`src/rtl/imm_extend_pipe.sv`:
```
// Parametrised MIPS immediate extender (sign / zero / branch-offset / upper) feeding a result FIFO.
// Optional push statistics counters are enabled with the IMM_EXTEND_STATS_EN macro.

// Generic single-clock FIFO with an explicit occupancy counter and synchronous clear.
// Latency: a word pushed at edge k is visible at the head after edge k.
// Backpressure: push_rdy is low only when full and depends on registered state only.
module imm_fifo #(
  parameter int W     = 32,
  parameter int DEPTH = 4
) (
  input  logic                     clk,
  input  logic                     rst_n,
  input  logic                     flush,
  input  logic                     push_vld,
  output logic                     push_rdy,
  input  logic [W-1:0]             push_dat,
  output logic                     pop_vld,
  input  logic                     pop_rdy,
  output logic [W-1:0]             pop_dat,
  output logic [$clog2(DEPTH):0]   count
);

  localparam int AW = $clog2(DEPTH);
  localparam int CW = AW + 1;

  logic [W-1:0]  mem [DEPTH];
  logic [AW-1:0] wr_ptr;
  logic [AW-1:0] rd_ptr;
  logic [CW-1:0] cnt;
  logic          push;
  logic          pop;

  assign push_rdy = (cnt != CW'(DEPTH));
  assign pop_vld  = (cnt != '0);
  assign pop_dat  = mem[rd_ptr];
  assign count    = cnt;

  // A flush wins over any handshake in the same cycle.
  assign push = push_vld & push_rdy & ~flush;
  assign pop  = pop_vld & pop_rdy & ~flush;

  always_ff @(posedge clk or negedge rst_n) begin
    if (!rst_n) begin
      wr_ptr <= '0;
      rd_ptr <= '0;
      cnt    <= '0;
    end else if (flush) begin
      wr_ptr <= '0;
      rd_ptr <= '0;
      cnt    <= '0;
    end else begin
      if (push) wr_ptr <= wr_ptr + 1'b1;
      if (pop)  rd_ptr <= rd_ptr + 1'b1;
      case ({push, pop})
        2'b10:   cnt <= cnt + 1'b1;
        2'b01:   cnt <= cnt - 1'b1;
        default: cnt <= cnt;
      endcase
    end
  end

  // Storage is deliberately left out of reset; validity is tracked by cnt.
  always_ff @(posedge clk) begin
    if (push) mem[wr_ptr] <= push_dat;
  end

endmodule

// Extends an IN_W-bit field to OUT_W bits in one of four modes and queues the result.
// Latency: 1 cycle from accepted input to result at the FIFO head.
// Backpressure: in_ready deasserts only when the FIFO is full; no combinational path from out_ready.
module imm_extend_pipe #(
  parameter int IN_W  = 26,
  parameter int OUT_W = 32,
  parameter int DEPTH = 4
) (
  input  logic                     clk,
  input  logic                     rst_n,
  input  logic                     flush,
  input  logic                     in_valid,
  output logic                     in_ready,
  input  logic [IN_W-1:0]          in_imm,
  input  logic [1:0]               in_mode,
  output logic                     out_valid,
  input  logic                     out_ready,
  output logic [OUT_W-1:0]         out_data,
  output logic [$clog2(DEPTH):0]   count
`ifdef IMM_EXTEND_STATS_EN
  ,
  output logic [15:0]              stat_total,
  output logic [15:0]              stat_neg
`endif
);

  localparam int PAD = OUT_W - IN_W;

  typedef enum logic [1:0] {
    MODE_SIGN   = 2'b00,
    MODE_ZERO   = 2'b01,
    MODE_BRANCH = 2'b10,
    MODE_UPPER  = 2'b11
  } mode_e;

  generate
    if (OUT_W < IN_W + 2) begin : g_bad_width
      $error("imm_extend_pipe: OUT_W must be at least IN_W+2");
    end
    if (DEPTH < 2 || (DEPTH & (DEPTH - 1)) != 0) begin : g_bad_depth
      $error("imm_extend_pipe: DEPTH must be a power of two >= 2");
    end
  endgenerate

  logic [OUT_W-1:0] sext;
  logic [OUT_W-1:0] zext;
  logic [OUT_W-1:0] ext_dat;

  assign sext = {{PAD{in_imm[IN_W-1]}}, in_imm};
  assign zext = {{PAD{1'b0}}, in_imm};

  always_comb begin
    ext_dat = sext;
    case (mode_e'(in_mode))
      MODE_SIGN:   ext_dat = sext;
      MODE_ZERO:   ext_dat = zext;
      MODE_BRANCH: ext_dat = {sext[OUT_W-3:0], 2'b00};
      MODE_UPPER:  ext_dat = {in_imm, {PAD{1'b0}}};
      default:     ext_dat = sext;
    endcase
  end

  imm_fifo #(
    .W     (OUT_W),
    .DEPTH (DEPTH)
  ) u_fifo (
    .clk      (clk),
    .rst_n    (rst_n),
    .flush    (flush),
    .push_vld (in_valid),
    .push_rdy (in_ready),
    .push_dat (ext_dat),
    .pop_vld  (out_valid),
    .pop_rdy  (out_ready),
    .pop_dat  (out_data),
    .count    (count)
  );

`ifdef IMM_EXTEND_STATS_EN
  logic stat_push;

  assign stat_push = in_valid & in_ready & ~flush;

  // Counters wrap freely; software is expected to sample differences.
  always_ff @(posedge clk or negedge rst_n) begin
    if (!rst_n) begin
      stat_total <= '0;
      stat_neg   <= '0;
    end else if (flush) begin
      stat_total <= '0;
      stat_neg   <= '0;
    end else if (stat_push) begin
      stat_total <= stat_total + 16'd1;
      if (ext_dat[OUT_W-1]) stat_neg <= stat_neg + 16'd1;
    end
  end
`endif

endmodule
```
`config.mk`:
```
export PLATFORM = asap7
export DESIGN_NAME = imm_extend_pipe
export DESIGN_NICKNAME = d
export VERILOG_FILES = /design/src/rtl/imm_extend_pipe.sv
export SDC_FILE = /design/constraint.sdc
export NUM_CORES = 1
export LEC_CHECK = 0
export ABC_AREA = 1
export BUFFER_PORTS_ARGS = -buffer_cell BUFx4_ASAP7_75t_R
export CORE_MARGIN = 1.2
export CORE_UTILIZATION = 54
export CORNER = TC
export DETAILED_ROUTE_END_ITERATION = 6
export PLACE_DENSITY = 0.79
export SYNTH_ARGS = -nofsm -noshare
export SYNTH_HDL_FRONTEND = slang
export SYNTH_SLANG_ARGS = --single-unit
```
`constraint.sdc`:
```
# times in ps, capacitances in fF
create_clock -name clk -period 257 [get_ports clk]
set_clock_uncertainty 15 [all_clocks]
set_input_delay 64.25 -clock clk [delete_from_list [all_inputs] [get_ports clk]]
set_output_delay 64.25 -clock clk [all_outputs]
set_load 2 [all_outputs]
```
==> results of run 1 <==
## worst paths after layout
check / end / startpoint / slack, ps
worst max register to register: u_fifo.mem[3][12]$_DFFE_PP_ / u_fifo.count[1]$_DFFE_PN0P_ / -43
worst min register to register: u_fifo.mem[2][4]$_DFFE_PP_ / u_fifo.mem[2][4]$_DFFE_PP_ / 36
min in group asynchronous: u_fifo.count[1]$_DFFE_PN0P_ / rst_n / 14
worst max-delay path: out_data[31] / u_fifo.rd_ptr[0]$_DFFE_PN0P_ / -124
max in group asynchronous: u_fifo.wr_ptr[1]$_DFFE_PN0P_ / rst_n / 192
worst min-delay path: u_fifo.rd_ptr[0]$_DFFE_PN0P_ / out_ready / 11
## cells by family after synthesis
group                  share of synthesized area, %
and+or+nand+nor                                26.1
AOI/OAI and AO/OA                              26.8
DFF                                            41.5
buffers and inverters                          5.53
other                                        0.0454
## final cells by class
cell class	count	area (um2)	share of cell area (%)
well taps	96	2.80	2.14
repair buffers	187	25.6	19.5
clock buffers	27	5.95	4.55
inverters	13	0.729	0.557
multi-input cells	561	55.1	42.1
tie cells	7	0.306	0.234
clock inverters	5	0.423	0.323
flip-flops and latches	135	40.0	30.6
## worst max-delay path: cells and delay by family (launching register included)
kind	cells	cell delay [ps]
buf+inv	3	81
flops	1	72
compound gates	2	48
simple gates	1	15
## stage by stage
stage	instances	TNS (ps)	total power, mW	util [%]	instance area (um2)
after global placement	925	-3683	1.85	62.5	108
final	1031	-7005	2.78	76.0	131
after CTS	1002	-5684	2.69	71.3	123
after detailed placement	925	-3960	1.87	62.5	108
after global routing	1031	-8000	2.84	76.0	131
after floorplan	770	-2056	1.68	-	97.7
## sequential cells by signal, summed over array words and instances, names as in the netlist
| name | flops |
|---|---|
| u_fifo.mem | 128 |
| u_fifo.count | 3 |
| u_fifo.rd_ptr | 2 |
| u_fifo.wr_ptr | 2 |
## layout by cell type, fill, tap and decap left out, drive strengths merged
master     count
AO21         233
AOI21          1
OR3           21
NAND2         81
AND2          46
AND3          22
AO22           4
NAND3          2
DFFHQN       128
TIEHI          7
OAI21         36
NOR2         110
INV           18
OAI22          1
BUF          214
OA21           4
DFFASRHQN      7
## per-layer routing
layer	vias up	GRT usage, %	part of all wire, %
M1	2872	-	-
M2	4198	26.4	32
M3	699	23.9	51
M4	65	3.48	15
M5	0	2.40	2.3
M6	0	0	0
M7	-	0	0
## timing repair
action | in CTS | in global routing
endpoints found under the setup margin | 86 | 169
hold buffers | 3 | 0
setup buffers | 24 | 20
gates cloned | 19 | 16
hold endpoints to repair | 7 | 0
pin swaps | 47 | 9
gates resized for setup | 120 | 103
## cell usage after synthesis
cell type | count | share of area, %
INVx3 | 1 | 0.076
BUFx2 | 43 | 3.3
DFFASRHQNx1 | 7 | 2.8
OAI22x1 | 1 | 0.15
TIEHIx1 | 1 | 0.045
AOI21x1 | 1 | 0.12
BUFx3 | 3 | 0.27
NAND2x1 | 79 | 7.2
INVx1 | 11 | 0.50
AND2x4 | 1 | 0.15
OAI21x1 | 36 | 4.4
BUFx6f | 9 | 1.4
AND3x1 | 22 | 2.0
AND2x2 | 45 | 4.1
NAND3x1 | 2 | 0.33
NAND2x2 | 2 | 0.30
INVx2 | 1 | 0.061
NOR2x1 | 105 | 9.5
OR3x1 | 21 | 1.9
AO21x1 | 233 | 21
DFFHQNx1 | 128 | 39
AO22x1 | 4 | 0.55
OA21x2 | 4 | 0.42
NOR2x2 | 4 | 0.61
## power by group
part / switching (mW) / total (mW) / leakage [nW] / internal, mW
clock: 0.266 / 0.759 / 9.47 / 0.493
sequential: 0.174 / 1.15 / 30.3 / 0.979
combinational: 0.368 / 0.867 / 98.3 / 0.499
total: 0.808 / 2.78 / 138 / 1.97
==> qor.txt, run 1 <==
slowest CP cell: DFFASRHQNx1
Worst setup EP type: output pin
fin crit period: 381 ps
TritonCTS Buffers: 17
DR vias: 7834
WP data arrival: 301 ps
worst vdd ir: 0.00751 V
layout cell share with drive strength beyond 1: 37.4%
max_cap viols: 0
M2 wire length: 856 um
Hold Path Class: in2reg
global placement routability congestion: 0.553
largest net degree at the start of global routing: 33
Syn Std Cell Area: 96.3 um2
outcome: complete, but fails checks
Unique masters post-synth: 24
core footprint: 172 um2
n_diodes: 0
CTS sink cnt: 135
WHS: 11.2 ps
CP Class: reg2out
Max Slew Vio Count: 0
Routed Antenna Nets: 0
Slew @ Worst Pin: 65.7 ps
DR DRC count: 0
Synth Warn #: 1
RSZ-0062 raised after global routing: true
vias in the first global route: 6940
pre-CTS setup slack: -34.9 ps
Die H: 15.8 um
Max Freq: 2.63 GHz
deepest clock path buffer count: 2
total gr overflow: 0
Routed wire per std cell: 2.58 um
Root Buffer: BUFx4
Worst-Skew Late Latency: 84 ps
Post-Route WL: 2660 um
port bufs: 69
LEAKAGE: 138 nW
clk slew on worst S/H paths: 15 ps
CTS tree: done
Crit path required time: 178 ps
Tcrit/Tclk final: 148%
Starting Density: 55.9%
Top-Level Pins: 70
# rows: 48
PwrDens: 21200 nW/um2
number of register bits inferred by synthesis: 135
Syn Inst Count: 764
Final Worst Setup Slack: -124 ps
M4 routed WL: 386 um
total track usage: 11.6%
Crit Path Max Fanout: 8
initial DRC count: 225
Seq/Total Area, Yosys: 41.5%
P&R area growth vs syn: 35.9%
Top cell by count, worst path: AO21x1
vias per cell: 7.60
synthesized area per cell: 0.126 um2
final hold viol count: 0
H-tree depth: 4
failing checks: setup timing
HPWL after detailed placement: 1370 um
Startpoint Class: flip-flop
iteration count of the initial detailed-routing pass: 4
filler instances: 733
final net count: 955
CP peak stage delay: 72 ps
crit-path cells: BUFx6f -> BUFx16f -> AO21x1 -> AO21x1 -> NAND2x1 -> BUFx4f
die width: 15.8 um
global-route wire length before repair: 3620 um
WHS Path Cells: 3
die area: 248 um2
slew margin rel.: 79.5%
M3 wire length: 1350 um
R2R depth: 11
Setup-failing EPs final: 168
Power figures use the tool's default switching activity.
==> run 2: changes to the inputs <==
--- a/config.mk
+++ b/config.mk
@@ -5,10 +5,11 @@
 export SDC_FILE = /design/constraint.sdc
 export NUM_CORES = 1
 export LEC_CHECK = 0
-export ABC_AREA = 1
 export BUFFER_PORTS_ARGS = -buffer_cell BUFx4_ASAP7_75t_R
+export CELL_PAD_IN_SITES_DETAIL_PLACEMENT = 1
+export CELL_PAD_IN_SITES_GLOBAL_PLACEMENT = 1
 export CORE_MARGIN = 1.2
-export CORE_UTILIZATION = 54
+export CORE_UTILIZATION = 43
 export CORNER = TC
 export DETAILED_ROUTE_END_ITERATION = 6
 export PLACE_DENSITY = 0.79
==> run 2 against run 1 <==
Effect of this change:
- the flow still finishes with violations (setup timing)
- wire length is 14% higher
- cell area increased by 1.6%
- area after synthesis rose by 7.0%
- sequential cell count unchanged
- worst setup slack got worse by 6.9 ps
- register-to-register slack improved by 5 ps
- largest cell class unchanged
- largest power group unchanged
- highest routed layer unchanged
==> qor.txt, run 2 <==
M4 routed WL: 292 um (-24%)
CP peak stage delay: 70 ps (-2 ps)
die width: 17.9 um (+13%)
CTS tree: done
vias in the first global route: 7481 (+7.8%)
Pwr Total: 2.70 mW (-2.8%)
GRT busiest layer: M2
DR vias: 8460 (+8.0%)
clk slew on worst S/H paths: 16 ps (about the same)
Crit path required time: 178 ps (about the same)
ys flop type: DFFHQNx1
most frequent cells in the layout: AO21x1 (160), DFFHQNx1 (128), OAI21x1 (107)
total gr overflow: 0 (unchanged)
most common cell in the netlist: AO21x1
Starting Density: 44.2% (-12 points)
dpl cells: 990 (+7.0%)
core footprint: 233 um2 (+35%)
outcome: complete, but fails checks
# rows: 56 (+17%)
global placement routability congestion: 0.546 (-1.4%)
RSZ-0062 raised after global routing: true
slew margin rel.: 65.3% (-14 points)
Crit Path Max Fanout: 8 (unchanged)
slowest CP cell: DFFASRHQNx1
WHS: 12.6 ps (+1.40 ps)
Synth Warn #: 1 (unchanged)
Top reg by flops: u_fifo.mem
sw frac: 30.8% (+1.8 points)
filler instances: 1543 (+110%)
initial DRC count: 187 (-17%)
CP Class: reg2out
Routed Antenna Nets: 0 (unchanged)
Post-Route WL: 3020 um (+14%)
vias per cell: 7.83 (+3.1%)
Buf/Inv on CP: 3 (unchanged)
largest net degree at the start of global routing: 35 (+6.1%)
leading area contributor after synthesis: DFFHQNx1
Internal Power: 1.87 mW (-5.2%)
Routed wire per std cell: 2.79 um (+8.5%)
DR DRC count: 0 (unchanged)
HPWL after detailed placement: 1730 um (+27%)
worst vdd ir: 0.00755 V (+0.54%)
global-route wire length before repair: 4100 um (+13%)
M2 wire length: 1110 um (+30%)
final hold viol count: 0 (unchanged)
Top-Level Pins: 70 (unchanged)
asr flop ratio synth: 5.19% (unchanged)
final net count: 988 (+3.5%)
switching power: 0.833 mW (+3.1%)
Worst setup EP type: output pin
total track usage: 10.1% (-1.5 points)
Post-Layout Cell Count: 1080 (+4.8%)
Final Worst Setup Slack: -131 ps (-6.87 ps)
commonest non-fill, non-tap cell in the layout: AO21x1
LEAKAGE: 137 nW (-0.84%)
R2R Setup Slk: -38 ps (+5 ps)
Flop pwr share: 38.0% (-3.5 points)
synthesized area per cell: 0.126 um2 (+0.14%)
H-tree depth: 4 (unchanged)
post-synth top area share: 36.3% (-2.5 points)
failing checks: setup timing
Worst-Skew Late Latency: 84 ps (about the same)
Max Freq: 2.58 GHz (-1.8%)
Design Area, Final: 133 um2 (+1.6%)
Root Buffer: BUFx4
TritonCTS Buffers: 17 (unchanged)
CTS sink cnt: 135 (unchanged)
Reg2Reg Capture Point: u_fifo.mem[3][8]$_DFFE_PP_
Setup-failing EPs final: 167 (-0.60%)
number of register bits inferred by synthesis: 135 (unchanged)
grt M4 use: 2.69% (-0.79 points)
deepest clock path buffer count: 2 (unchanged)
crit-path cells: BUFx6f -> BUFx12f -> NAND2x1 -> OA211x2 -> AO21x1 -> BUFx4f
clock share of power: 27.0% (-0.3 points)
port bufs: 69 (unchanged)
layout cell share with drive strength beyond 1: 36.7% (-0.76 points)
Largest register FFs: 128 (unchanged)
top cells by area, synth: DFFHQNx1 (36%), AO21x1 (14%), OAI21x1 (12%)
PwrDens: 20300 nW/um2 (-4.3%)
Logic pwr share: 35.0% (+3.8 points)
R2R depth: 9 (-2)
Startpoint Class: flip-flop
Max Slew Vio Count: 0 (unchanged)
Syn Inst Count: 816 (+6.8%)
P&R area growth vs syn: 29.1%
Unique masters post-synth: 31 (+29%)
RR Startpoint: u_fifo.count[1]$_DFFE_PN0P_
placed inst area: 115 um2 (+6.5%)
Slew @ Worst Pin: 111 ps (+45.5 ps)
M3 usage: 20.8% (-3.1 points)
Tcrit/Tclk final: 151% (+2.7 points)
die area: 319 um2 (+29%)
Hold Path Class: in2async
max_cap viols: 0 (unchanged)
delay-heaviest family, CP: buffers and inverters
WP data arrival: 308 ps (+7 ps)
Syn Std Cell Area: 103 um2 (+7.0%)
Final Util: 57.1% (-19 points)
Post-synth top cells: AO21x1 (160), DFFHQNx1 (128), OAI21x1 (107)
Seq/Total Area, Yosys: 38.8% (-2.7 points)
Die H: 17.9 um (+13%)
M3 wire length: 1560 um (+15%)
GRT M2 Usage: 23.4% (-3.0 points)
fin crit period: 388 ps (+6.87 ps)
iteration count of the initial detailed-routing pass: 4 (unchanged)
n_diodes: 0 (unchanged)
[run 2: cell type report]
cell class	count	area, um2	area share (%)
Clock buffer	23	5.21	3.91
Inverter	79	3.62	2.72
Timing Repair Buffer	187	25.7	19.3
Tap cell	112	3.27	2.46
Sequential cell	135	40.0	30.1
Multi-Input combinational cell	528	53.6	40.3
Tie cell	7	0.306	0.230
Clock inverter	9	1.24	0.932
[run 2: power groups by stage]
stage,registers (mW),logic (mW),clock network [mW]
finish,1.03,0.945,0.730
CTS,1.03,0.867,0.727
global placement,1.04,0.826,0
detailed placement,1.04,0.834,0
floorplan,1.03,0.637,0
global route,1.04,0.988,0.751
[run 2: worst max path at each step]
stage / startpoint / end / depth (start not counted)
2_1_floorplan: u_fifo.rd_ptr[0]$_DFFE_PN0P_ / out_data[2] / 5
3_3_place_gp: u_fifo.rd_ptr[0]$_DFFE_PN0P_ / out_data[5] / 6
3_5_place_dp: u_fifo.rd_ptr[0]$_DFFE_PN0P_ / out_data[13] / 6
4_1_cts: u_fifo.rd_ptr[0]$_DFFE_PN0P_ / out_data[3] / 6
5_1_grt: u_fifo.rd_ptr[0]$_DFFE_PN0P_ / out_data[3] / 6
6_report: u_fifo.rd_ptr[0]$_DFFE_PN0P_ / out_data[3] / 6
[run 2: through the flow]
step           setup slack, ps  setup TNS (ps)
2_1_floorplan            -8.95            -259
4_1_cts                   -127           -4886
3_3_place_gp             -37.3           -1639
5_1_grt                   -139           -7477
6_report                  -131           -6274
3_5_place_dp             -37.1           -1826
[run 2: cell families (layout without fill, tap and decap cells)]
family	after synthesis	after routing	synth area share, %
AOI/OAI and AO/OA	385	385	38.9
buffers and inverters	152	298	9.38
and+or+nand+nor	139	139	12.2
DFF	135	135	38.8
xor gates and xnor gates	4	4	0.623
other	1	7	0.0425
[run 2: worst min-delay path, stage by stage]
cell and delay (ps):
BUFx2 13, BUFx2 16, BUFx4 21, BUFx2 27
[run 2: metal layers]
metal  vias up  part of all wire (%)
M1        3063                     -
M2        4790                    37
M3         542                    52
M4          65                   9.7
M5           0                   1.8
M6           0                     0
M7           -                     0
[run 2: what timing repair did]
item                       in CTS  in global routing
hold buffers                    3                  0
setup endpoints to repair      58                169
hold endpoints to repair        7                  0
pin swaps                      24                 16
setup buffers                  15                 17
gates cloned                    5                 22
resized for setup              53                121
==> run 3: changes to the inputs <==
--- a/config.mk
+++ b/config.mk
@@ -15,4 +15,6 @@
 export PLACE_DENSITY = 0.79
 export SYNTH_ARGS = -nofsm -noshare
 export SYNTH_HDL_FRONTEND = slang
+export SYNTH_HIERARCHICAL = 1
+export SYNTH_MINIMUM_KEEP_SIZE = 0
 export SYNTH_SLANG_ARGS = --single-unit
==> run 3 against run 2 <==
Effect of this change:
- the flow still finishes with violations (setup timing)
- sequential power up 9%
- hold slack worse by 0.23 ps
- sequential cell count did not move
- clock-buffer cell count unchanged
- first-iteration DRC count shrank 28%
- maximum frequency shrank 0.90%
- area after synthesis increased by 2.6%
- largest power group unchanged
- highest routed layer is now M6
==> qor.txt, run 3 <==
xor/xnor share of the synthesized area: 0.455% (-0.17 points)
Final Worst Setup Slack: -134 ps (-3.51 ps)
FF/Latch Area: 40.0 um2 (unchanged)
Syn Std Cell Area: 106 um2 (+2.6%)
vias per cell: 7.50 (-4.3%)
Top-Level Pins: 70 (unchanged)
switching power: 0.750 mW (-10%)
clock share of power: 25.3% (-1.7 points)
adder and majority gate portion of the synthesized area: 0% (unchanged)
Starting Density: 44.0% (-0.25 points)
Simple-Gate Fraction of Synth Area: 16.9% (+4.7 points)
Max Freq: 2.56 GHz (-0.90%)
Largest register FFs: 128 (unchanged)
fin crit period: 391 ps (+3.51 ps)
commonest non-fill, non-tap cell in the layout: DFFHQNx1
Routed wire per std cell: 2.60 um (-6.9%)
die area: 327 um2 (+2.3%)
most common cell in the netlist: DFFHQNx1
sw frac: 29.0% (-1.9 points)
Crit Path Max Fanout: 16 (+8)
final hold viol count: 0 (unchanged)
slowest CP cell: DFFASRHQNx1
filler instances: 1644 (+6.5%)
# rows: 57 (+1.8%)
DR vias: 8170 (-3.4%)
DR DRC count: 0 (unchanged)
Setup-failing EPs final: 167 (unchanged)
iteration count of the initial detailed-routing pass: 4 (unchanged)
Logic pwr share: 31.5% (-3.5 points)
crit-path cells: BUFx6f -> INVx2 -> BUFx12f -> OAI21x1 -> AO21x1 -> BUFx4
Routed Antenna Nets: 0 (unchanged)
CTS sink cnt: 135 (unchanged)
CP peak stage delay: 71 ps (about the same)
PwrDens: 19700 nW/um2 (-3.3%)
leading area contributor after synthesis: DFFHQNx1
Post-Route WL: 2830 um (-6.1%)
max_cap viols: 0 (unchanged)
worst vdd ir: 0.00580 V (-23%)
total track usage: 9.18% (-0.90 points)
most frequent cells in the layout: DFFHQNx1 (128), AO21x1 (89), OR3x1 (71)
Startpoint Class: flip-flop
synthesized area per cell: 0.126 um2 (-0.43%)
CTS tree: done
Slew @ Worst Pin: 98.9 ps (-12.3 ps)
M2 wire length: 1090 um (-2.0%)
Multi-input gate area: 55.4 um2 (+3.3%)
Crit path required time: 178 ps (about the same)
M4 routed WL: 212 um (-27%)
initial DRC count: 135 (-28%)
HPWL after detailed placement: 1650 um (-4.9%)
Unique masters post-synth: 31 (unchanged)
largest family of logic cells by synthesized area: compound AO/OA/AOI/OAI gates
Syn Inst Count: 841 (+3.1%)
core footprint: 240 um2 (+3.2%)
Hold Path Class: in2async
top cells by area, synth: DFFHQNx1 (35%), AO21x1 (7.4%), AOI21x1 (7.2%)
LEAKAGE: 134 nW (-2.2%)
clk slew on worst S/H paths: 16 ps (about the same)
Post-synth top cells: DFFHQNx1 (128), AO21x1 (89), INVx1 (73)
asr flop ratio synth: 5.19% (unchanged)
P&R area growth vs syn: 24.7%
die width: 18.1 um (+1.1%)
number of register bits inferred by synthesis: 135 (unchanged)
pre-CTS setup slack: -38.8 ps (-1.65 ps)
WP data arrival: 312 ps (+4 ps)
Worst-Skew Late Latency: 84 ps (about the same)
largest net degree at the start of global routing: 38 (+8.6%)
slew margin rel.: 69.1% (+3.9 points)
H-tree depth: 4 (unchanged)
CP Class: reg2out
global placement routability congestion: 0.548 (+0.42%)
Die H: 18.1 um (+1.1%)
Root Buffer: BUFx4
Buf/Inv on CP: 4 (+1)
ys flop type: DFFHQNx1
post-synth top area share: 35.3% (-0.93 points)
total gr overflow: 0 (unchanged)
delay-heaviest family, CP: buffers and inverters
failing checks: setup timing
port bufs: 69 (unchanged)
Synth Warn #: 33 (+32)
RSZ-0062 raised after global routing: true
Top reg by flops: u_fifo/mem
outcome: complete, but fails checks
Seq/Total Area, Yosys: 37.8% (-0.99 points)
post-synthesis compound-gate area fraction: 34.6% (-4.3 points)
n_diodes: 0 (unchanged)
R2R Setup Slk: -29 ps (+9 ps)
TritonCTS Buffers: 17 (unchanged)
deepest clock path buffer count: 2 (unchanged)
final net count: 997 (+0.91%)
Max Slew Vio Count: 0 (unchanged)
global-route wire length before repair: 3840 um (-6.3%)
layout cell share with drive strength beyond 1: 47.2% (+11 points)
Internal Power: 1.84 mW (-1.6%)
Flop pwr share: 43.2% (+5.2 points)
vias in the first global route: 7613 (+1.8%)
Pwr Total: 2.59 mW (-4.2%)
Worst setup EP type: output pin
Tcrit/Tclk final: 152% (+1.4 points)
M3 wire length: 1460 um (-6.4%)
[run 3: cell count changes after synthesis, moves of 20 or more]
cell     before  now
OA21x2       24   68
AND2x2        7   50
OR3x1         2   71
OA211x2      54   34
AND3x1       30    8
NAND2x1      57   34
AO21x1      160   89
AOI21x1      28   65
OAI21x1     107   34
AO21x2        2   54
[run 3: layout make-up]
type,instances,share of cell area [%]
clock inverters,8,0.542
inverters,76,2.68
flip-flops and latches,135,30.3
multi-input cells,555,42.1
tie cells,7,0.232
repair buffers,172,18.1
clock buffers,23,3.51
well taps,114,2.52
[run 3: kinds of logic after synthesis]
kind of cell	Yosys count
xor gates and xnor gates	3
other	1
buffers and inverters	150
and+or+nand+nor	202
DFF	135
AOI/OAI and AO/OA	350
[run 3: power groups by stage]
stage | clock network, mW | registers [mW] | logic [mW]
finish | 0.655 | 1.12 | 0.815
global route | 0.681 | 1.13 | 0.854
CTS | 0.657 | 1.12 | 0.765
detailed placement | 0 | 1.13 | 0.743
global placement | 0 | 1.13 | 0.735
floorplan | 0 | 1.12 | 0.593
[run 3: final timing paths]
path / to / start / cells after the start
max: out_data[16] / u_fifo/rd_ptr[0]$_DFFE_PN0P_ / 6
min: u_fifo/count[0]$_DFFE_PN0P_ / rst_n / 4
max reg2reg: u_fifo/mem[2][31]$_DFFE_PP_ / u_fifo/count[0]$_DFFE_PN0P_ / 9
min reg2reg: u_fifo/mem[3][8]$_DFFE_PP_ / u_fifo/mem[3][8]$_DFFE_PP_ / 2
max in group asynchronous: u_fifo/count[2]$_DFFE_PN0P_ / rst_n / 4
min in group clk: u_fifo/rd_ptr[0]$_DFFE_PN0P_ / out_ready / 3
[run 3: worst min-delay path: stages]
cell   delay (ps)
BUFx2          13
BUFx2          15
BUFx4          21
BUFx2          27
[run 3: per-layer routing]
layer	global-route usage [%]	vias to the layer above	share of wire [%]
M4	1.98	69	7.5
M1	-	3095	-
M2	21.2	4566	39
M5	2.05	2	2.5
M7	0	-	0
M6	0	0	0.11
M3	19.2	438	51
[run 3: what timing repair did]
action                                  4_1_cts  5_1_grt
pin swaps                                     8       47
setup buffers                                10       17
hold endpoints to repair                      7        1
endpoints found under the setup margin       37      167
resized for setup                            40       78
gates cloned                                  2       24
hold buffers                                  3        1
[run 3: per-stage QoR]
step / util (%) / setup TNS [ps] / cell area, um2 / instances / hold slack, ps
3_5_place_dp: 48.1 / -1248 / 116 / 1003 / 50.5
5_1_grt: 54.8 / -7493 / 132 / 1090 / 8.15
4_1_cts: 51.3 / -4315 / 123 / 1049 / 0.104
6_report: 54.8 / -6124 / 132 / 1090 / 12.4
3_3_place_gp: 48.1 / -1193 / 116 / 1003 / 50.3
2_1_floorplan: - / -168 / 106 / 847 / 28.1
